## src/rtl/tick_send_arbiter_pkg.sv

```systemverilog
// Shared types and helpers for the multi-channel tick send arbiter.
package tick_send_pkg;

    typedef enum logic [1:0] {
        IDLE,
        SEND,
        ACK,
        DRAIN
    } state_t;

    localparam int unsigned PRIO_RR    = 0;
    localparam int unsigned PRIO_FIXED = 1;

    // Index width that never collapses to zero bits for one or two channels.
    function automatic int unsigned clog2_min1(input int unsigned n);
        return (n <= 2) ? 1 : $clog2(n);
    endfunction

endpackage

```

## src/rtl/tick_send_arbiter_rr.sv

```systemverilog
// Combinational channel arbiter: round-robin from ptr, or fixed lowest-index-first.
module rr_arbiter
    import tick_send_pkg::*;
#(
    parameter int unsigned N         = 4,
    parameter int unsigned PRIO_MODE = PRIO_RR
) (
    input  logic [N-1:0]                req,
    input  logic [clog2_min1(N)-1:0]    ptr,
    output logic                        gnt_valid,
    output logic [clog2_min1(N)-1:0]    gnt_idx
);

    localparam int unsigned IDX_W = clog2_min1(N);

    logic [IDX_W-1:0] cand;

    // Scan N candidates starting at ptr (or at 0 in fixed mode); first hit wins.
    always_comb begin
        gnt_valid = 1'b0;
        gnt_idx   = '0;
        cand      = '0;
        for (int unsigned i = 0; i < N; i++) begin
            if (PRIO_MODE == PRIO_FIXED) begin
                cand = IDX_W'(i);
            end else begin
                cand = IDX_W'((32'(ptr) + i) % N);
            end
            if (!gnt_valid && req[cand]) begin
                gnt_valid = 1'b1;
                gnt_idx   = cand;
            end
        end
    end

endmodule

```

## src/rtl/tick_send_arbiter.sv

```systemverilog
// Captures per-channel tick words, arbitrates them and hands one word at a time to a UART TX.
module tick_send_arbiter
    import tick_send_pkg::*;
#(
    parameter int unsigned N_CH        = 4,
    parameter int unsigned DATA_W      = 8,
    parameter int unsigned TIMEOUT_CYC = 1023,
    parameter int unsigned PRIO_MODE   = PRIO_RR
) (
    input  logic                            clkIN,
    input  logic                            rstIN,
    input  logic [N_CH-1:0]                 tickIN,
    input  logic [N_CH*DATA_W-1:0]          dataIN,
    input  logic                            nBusyIN,
    output logic                            sendOUT,
    output logic [DATA_W-1:0]               dataOUT,
    output logic [clog2_min1(N_CH)-1:0]     chanOUT,
    output logic [N_CH-1:0]                 ackOUT,
    output logic [N_CH-1:0]                 dropOUT,
    output logic                            timeoutOUT
);

    localparam int unsigned IDX_W = clog2_min1(N_CH);
    localparam int unsigned CNT_W = $clog2(TIMEOUT_CYC + 1);
    localparam logic [CNT_W-1:0] CNT_LAST = CNT_W'(TIMEOUT_CYC - 1);
    localparam logic [IDX_W-1:0] IDX_LAST = IDX_W'(N_CH - 1);

    state_t             state;
    logic [N_CH-1:0]    tick_q;
    logic [N_CH-1:0]    pend;
    logic [DATA_W-1:0]  hold [N_CH];
    logic [CNT_W-1:0]   cnt;
    logic [IDX_W-1:0]   ptr;

    logic [N_CH-1:0]    edge_v;
    logic [N_CH-1:0]    clr_v;
    logic [N_CH-1:0]    requeue_v;
    logic               gnt_valid;
    logic [IDX_W-1:0]   gnt_idx;
    logic               grant_fire;
    logic               timeout_fire;
    logic [IDX_W-1:0]   chan_next;

    rr_arbiter #(
        .N         (N_CH),
        .PRIO_MODE (PRIO_MODE)
    ) u_arb (
        .req       (pend),
        .ptr       (ptr),
        .gnt_valid (gnt_valid),
        .gnt_idx   (gnt_idx)
    );

    always_comb begin
        edge_v       = tickIN & ~tick_q;
        grant_fire   = (state == IDLE) && nBusyIN && gnt_valid;
        timeout_fire = (state == SEND) && nBusyIN && (cnt == CNT_LAST);
        clr_v        = '0;
        requeue_v    = '0;
        if (grant_fire) begin
            clr_v[gnt_idx] = 1'b1;
        end
        if (timeout_fire) begin
            requeue_v[chanOUT] = 1'b1;
        end
        chan_next = (chanOUT == IDX_LAST) ? '0 : chanOUT + IDX_W'(1);
    end

    always_ff @(posedge clkIN) begin
        if (rstIN) begin
            state      <= IDLE;
            tick_q     <= '0;
            pend       <= '0;
            cnt        <= '0;
            ptr        <= '0;
            sendOUT    <= 1'b0;
            dataOUT    <= '0;
            chanOUT    <= '0;
            ackOUT     <= '0;
            dropOUT    <= '0;
            timeoutOUT <= 1'b0;
            for (int unsigned c = 0; c < N_CH; c++) begin
                hold[c] <= '0;
            end
        end else begin
            tick_q     <= tickIN;
            ackOUT     <= '0;
            timeoutOUT <= 1'b0;

            // A set in the grant cycle survives the clear and is not an overrun; a timed-out
            // word being re-queued over a newer (or simultaneous) tick is.
            pend    <= edge_v | requeue_v | (pend & ~clr_v);
            dropOUT <= (edge_v & pend & ~clr_v) | (requeue_v & (edge_v | pend));
            for (int unsigned c = 0; c < N_CH; c++) begin
                if (edge_v[c]) begin
                    hold[c] <= dataIN[c*DATA_W +: DATA_W];
                end
            end

            case (state)
                IDLE: begin
                    if (grant_fire) begin
                        dataOUT <= hold[gnt_idx];
                        chanOUT <= gnt_idx;
                        sendOUT <= 1'b1;
                        cnt     <= '0;
                        state   <= SEND;
                    end
                end
                SEND: begin
                    if (!nBusyIN) begin
                        sendOUT         <= 1'b0;
                        ackOUT[chanOUT] <= 1'b1;
                        state           <= ACK;
                    end else if (timeout_fire) begin
                        sendOUT    <= 1'b0;
                        timeoutOUT <= 1'b1;
                        ptr        <= chan_next;
                        state      <= IDLE;
                    end else begin
                        cnt <= cnt + CNT_W'(1);
                    end
                end
                ACK: begin
                    ptr   <= chan_next;
                    state <= DRAIN;
                end
                DRAIN: begin
                    if (nBusyIN) begin
                        state <= IDLE;
                    end
                end
                default: state <= IDLE;
            endcase
        end
    end

endmodule

```

## config.mk

```make
export PLATFORM = ihp-sg13g2
export DESIGN_NAME = tick_send_arbiter
export DESIGN_NICKNAME = d
export VERILOG_FILES = /design/src/rtl/tick_send_arbiter_pkg.sv /design/src/rtl/tick_send_arbiter_rr.sv /design/src/rtl/tick_send_arbiter.sv
export SDC_FILE = /design/constraint.sdc
export NUM_CORES = 1
export LEC_CHECK = 0
export BUFFER_PORTS_ARGS = -buffer_cell sg13g2_buf_2
export CORE_UTILIZATION = 60
export DETAILED_ROUTE_END_ITERATION = 16
export PLACE_DENSITY = 0.86
export SYNTH_ARGS = -nofsm -noshare
export SYNTH_HDL_FRONTEND = slang
export SYNTH_SLANG_ARGS = --single-unit
```

## constraint.sdc

```tcl
create_clock -name clkIN -period 2 [get_ports clkIN]
set_input_delay 0.3 -clock clkIN [delete_from_list [all_inputs] [get_ports clkIN]]
set_output_delay 0.3 -clock clkIN [all_outputs]
set_load 0.03 [all_outputs]
```

==> run metrics, run 1 <==
HP Start tickIN[0]; DR pass1 iterations 4; pin count of the biggest net entering global routing 17; die height 138.3 um; violated checks max-fanout violations; antenna violations before repair 0; CTS Hold Buffers Added 0; CTS Buf Count 17; GRT Util Overall 0.08818; Yosys cell types 33; Post-DP HPWL 9157 um; drt initial violations 198; final net count 562; Post-Syn Instances 368; Worst-Margin Slew 0.3911 ns; Avg Inst Size Synth 17.39 sq um; status complete, but fails checks; initial cell density of the core 0.6341; reg2reg end dropOUT[1]; clk slew on worst S/H paths 0.03 ns; Hold/Removal Path Class primary input to flop; Clock Latency Late Sink 0.33 ns; crit path capture type flop; R2R cell count 7; Clock Skews 0.002979 ns; register area 3625 sq um; Max-Cap Viols 0; WHS Endpoint tick_q[0]; Max IR drop VDD 0.01248 V; setup_tns 0 ns; CP max FO 8; f_max 634.7 MHz; Crit Path Class flop to flop; area leader, netlist dfrbpq_1; most frequent cells in the layout nand2_1, dfrbpq_1, tiehi, buf_2, a21oi_1; Final Hold Vio Count 0; DRC violations left 0; fin crit share 0.7878; crit path time final 1.576 ns; WHS Path Cells 2; Synthesis Warnings 1; postcts setup bufs 0; post-synthesis sequential area ratio 0.5663; ANT nets after route 0; vias in the first global route 3018; clock sink count 74; post-synthesis cell area 6401 sq um; CP arrival 1.77 ns; crit-path cells inv_1 > nand2_1 > a22oi_1 > buf_1 > nand3b_1 > nand4_1 > a22oi_1; Routed WL 11820 um; Setup Viol. Count Final 0; RSZ-0062 raised after global routing false; # port buffers 58; critical path launch point type flop; ys flop type dfrbpq_1; share of layout cells above drive strength 1 0.1537; CP max-delay cell a22oi_1; worst flop-to-flop path startpoint pend[1]; CP Buf/Inv Count 2; family with the most delay on the worst path compound AO/OA/AOI/OAI gates; P&R area growth vs syn 23.36%; CTS root buf buf_4; TAP cells 0; ant diodes 0; commonest non-fill, non-tap cell in the layout nand2_1; core area 10100 sq um; area share of the largest cell type after synthesis 0.5663; Multi-input gate area 2587 sq um; Die ar. 19120 sq um; TritonCTS clock tree done; max incr delay on CP 0.33 ns; cell mode on critical path a22oi_1; largest cells by area after synthesis dfrbpq_1, nand2_1, a21oi_1, mux4_1, nor2_1; I/O Pins 59; fill count 416; Final Max Tran Viols 0; clk buf depth 2; vias per cell 5.643; WP data required 2.20 ns; FF-to-FF setup slack 0.42 ns; Max-Slew Margin vs Limit 0.8440; H-tree Lvls 4; hold slack 0.1361 ns; row count 26; drt wl/cell 22.43 um; flops & latches, synth 74; max-fanout violation count 1; Leakage 182.6 nW; first-pass GRT wire length 18730 um; Die W 138.3 um; via count 2974; post-CTS sizing 0; Overflow after GRT 0; PwrDens 442.0 nW/um^2; gp weighted congestion 0.5023
## cell type report
class                      count  area share
clock buffer                  17     0.04963
tie                           74     0.06801
timing repair buffer          79     0.08594
inverter                       8    0.005515
multi-input combinational    269      0.3277
sequential                    74      0.4591
clock inverter                 6    0.004136
## cell usage after synthesis (3+ instances only)
library cell,count
nand3b_1,5
inv_1,8
buf_1,12
buf_2,3
nor2b_1,12
nand4_1,4
nand3_1,7
mux4_1,8
nand2b_1,12
nand2_1,97
dfrbpq_1,74
nor3_1,5
nor2_1,24
o21ai_1,15
xnor2_1,3
a21oi_1,54
xor2_1,6
## flip-flops by register name, indices dropped and copies added (netlist names), 4 cells and up
| name | cells |
|---|---|
| pend | 4 |
| ackOUT | 4 |
| tick_q | 4 |
| hold | 32 |
| dataOUT | 8 |
| dropOUT | 4 |
| cnt | 10 |
## through the flow
| step | cell area [sq um] | utilization | power (mW) | setup slack (ns) | instances |
|---|---|---|---|---|---|
| floorplan | 6931 | - | 2.405 | 0.8589 | 441 |
| global placement | 7472 | 0.7401 | 2.491 | 0.5547 | 504 |
| detailed placement | 7472 | 0.7401 | 2.504 | 0.4422 | 504 |
| CTS | 7896 | 0.7822 | 3.500 | 0.4287 | 527 |
| global route | 7896 | 0.7822 | 3.610 | 0.2865 | 527 |
| finish | 7896 | 0.7822 | 3.490 | 0.4244 | 527 |
## routing by layer
metal   wire length (um)  vias to the layer above  track usage  part of all wire
Metal5                31                        -            0            0.0026
Metal4               561                        7     0.003410             0.047
Metal3              5473                       91       0.1436              0.46
Metal2              5755                     1331       0.2148              0.49
Metal1                 -                     1545            -                 -
## worst reg2reg max path, stage by stage (launching register included)
cell      delay, ns
dfrbpq_1       0.23
inv_1          0.10
nand2_1        0.09
a22oi_1        0.33
buf_1          0.30
nand3b_1       0.15
nand4_1        0.14
a22oi_1        0.10
## power by group
part	switching [mW]	internal, mW
Sequential	0.0391	2.09
Clock	0.386	0.611
Combinational	0.196	0.164
## how the worst max path moves through the flow
stage / from / end / slack [ns] / cells past startpoint
floorplan: nBusyIN / cnt[5] / 0.86 / 6
global placement: pend[0] / dataOUT[4] / 0.55 / 7
detailed placement: pend[0] / dataOUT[0] / 0.44 / 7
CTS: pend[0] / dataOUT[0] / 0.43 / 7
global route: pend[1] / dropOUT[1] / 0.29 / 7
finish: pend[1] / dropOUT[1] / 0.42 / 7
## logic make-up (layout without fill, tap and decap cells)
logic type             count (synthesis)  count (layout)  synth area share
AO/OA/AOI/OAI                         72              72            0.1032
flip-flops                            74              74            0.5663
other                                  1              74          0.001134
AND/OR/NAND/NOR                      179             179            0.2302
buffers and inverters                 24             110           0.02835
multiplexers                           9               9           0.05045
XOR/XNOR                               9               9           0.02041
(Power assumes the default switching activity.)
==> run 2: changes to the inputs <==
CORE_UTILIZATION = 56   (was 60)
PLACE_DENSITY = 0.81   (was 0.86)
clock period = 1.6 ns   (was 2 ns; I/O delays follow)
==> run metrics, run 2 (synthesis gave the netlist of run 1 again) <==
commonest non-fill, non-tap cell in the layout nand2_1; Routed Metal3 length 5440 um (-0.60%); Clock Latency Late Sink 0.34 ns (about the same); sequential power share 0.608 (-0.003); Internal 3.589 mW (+25%); die height 141.9 um (+2.6%); critical path launch point type flop; max-fanout violation count 1 (unchanged); CTS Hold Buffers Added 0 (unchanged); drt initial violations 165 (-17%); most frequent cells in the layout nand2_1, dfrbpq_1, tiehi, buf_2, a21oi_1; row count 27 (+3.8%); Top reg by flops hold; setup_tns 0 ns (unchanged); drt wl/cell 23.24 um (+3.6%); WP data required 1.82 ns (-0.38 ns); vias in the first global route 3086 (+2.3%); sw power 0.7979 mW (+28%); ANT nets after route 0 (unchanged); WHS Path Cells 2 (unchanged); Die ar. 20140 sq um (+5.3%); Hold/Removal Path Class primary input to flop; Metal4 wire len 648 um (+16%); reg2reg end dataOUT[6]; via count 2925 (-1.6%); final net count 564 (+0.36%); pin count of the biggest net entering global routing 17 (unchanged); DR pass1 iterations 4 (unchanged); WHS Endpoint tick_q[2]; status complete, but fails checks; TAP cells 0 (unchanged); share of layout cells above drive strength 1 0.1531 (-0.0005811); Post-DP HPWL 9590 um (+4.7%); Final Max Tran Viols 0 (unchanged); Max IR drop VDD 0.005026 V (-60%); CTS root buf buf_4; TritonCTS clock tree done; fin crit share 0.8860 (+0.09817); Overflow after GRT 0 (unchanged); CP max-delay cell buf_1; Crit Path Class flop to flop; first-pass GRT wire length 19720 um (+5.3%); clock sink count 74 (unchanged); Routed WL 12290 um (+4.0%); P&R area growth vs syn 23.58%; CP Buf/Inv Count 2 (unchanged); CP max FO 8 (unchanged); Max-Slew Margin vs Limit 0.8725 (+0.02846); Final Hold Vio Count 0 (unchanged); FF-to-FF setup slack 0.18 ns (-0.24 ns); DRC violations left 0 (unchanged); H-tree Lvls 4 (unchanged); R2R cell count 8 (+1); vias per cell 5.529 (-2.0%); Max-Cap Viols 0 (unchanged); postcts setup bufs 0 (unchanged); CP arrival 1.64 ns (-0.13 ns); crit-path cells a21oi_1 > o21ai_1 > a22oi_1 > buf_1 > buf_1 > mux4_1 > nand2_1 > a21oi_1; crit path time final 1.418 ns (-0.1581 ns); family with the most delay on the worst path buffers and inverters; worst flop-to-flop path startpoint pend[0]; ant diodes 0 (unchanged); Design Area, Final 7911 sq um (+0.18%); Metal2 wire length 6202 um (+7.8%); post-layout util 0.7274 (-0.05478); cell count along the critical path 8 (+1); RSZ-0062 raised after global routing false; core area 10880 sq um (+7.7%); post-CTS sizing 0 (unchanged); violated checks max-fanout violations; f_max 705.4 MHz (+11%); Setup Viol. Count Final 0 (unchanged); gp weighted congestion 0.4941 (-1.6%); HP Start tickIN[2]; max reg flops 32 (unchanged); PwrDens 554.6 nW/um^2 (+25%); area post-placement 7486 sq um (+0.19%); I/O Pins 59 (unchanged); clk slew on worst S/H paths 0.03 ns (about the same); # port buffers 58 (unchanged); clk buf depth 2 (unchanged); CTS Buf Count 17 (unchanged); Leakage 228.7 nW (+25%); Clock Skews 0.004179 ns (+0.001200 ns); Regs by FF count hold: 32 flops, cnt: 10 flops, dataOUT: 8 flops; initial cell density of the core 0.5886 (-0.04549); max incr delay on CP 0.26 ns (-0.07 ns); Net Sw Frac 0.1819 (+0.003865); Worst-Margin Slew 0.3197 ns (-0.07137 ns); Die W 141.9 um (+2.6%); clock share of power 0.289 (+0.003); Comb power frac 0.104 (about the same); antenna violations before repair 0 (unchanged); crit path capture type flop; GRT Util Overall 0.08848 (+0.0002988)
[run 2: changes by cell type in the layout (fill, tap and decap cells not counted)]
cell / delta
buf_1: +2
[run 2: metal layers]
metal,GRT usage,vias up,part of all wire
Metal2,0.2245,1263,0.50
Metal3,0.1389,110,0.44
Metal1,-,1552,-
Metal5,0,-,0
Metal4,0,0,0.053
[run 2: power by group through the flow]
stage	combinational (mW)	clock [mW]	sequential (mW)
6_report	0.454	1.27	2.67
5_1_grt	0.497	1.36	2.67
4_1_cts	0.449	1.28	2.67
3_5_place_dp	0.448	0	2.69
3_3_place_gp	0.434	0	2.69
2_1_floorplan	0.311	0	2.70
[run 2: layout make-up]
cell class	instances	area (sq um)
clock buffer	17	391.9
tie	74	537.1
inverter	8	43.55
multi-input combinational	269	2587
clock inverter	6	32.66
fill	492	2965
timing repair buffer	81	693.1
sequential	74	3625
[run 2: worst max-delay path by stage]
stage	startpoint	endpoint	slack (ns)
after floorplan	cnt[3]	ptr[0]	0.47
after global placement	pend[0]	dataOUT[6]	0.27
after detailed placement	pend[0]	dataOUT[6]	0.21
after CTS	pend[0]	dataOUT[6]	0.21
after global routing	pend[0]	dataOUT[5]	0.09
final	pend[0]	dataOUT[6]	0.18
[run 2: per-stage QoR]
step	std cells	hold WS [ns]	power, mW	setup slack, ns
CTS	529	0.06126	4.392	0.2072
finish	529	0.06934	4.387	0.1824
global route	529	0.04559	4.531	0.08848
detailed placement	506	0.2913	3.138	0.2072
global placement	506	0.2853	3.121	0.2701
floorplan	441	0.2772	3.006	0.4729
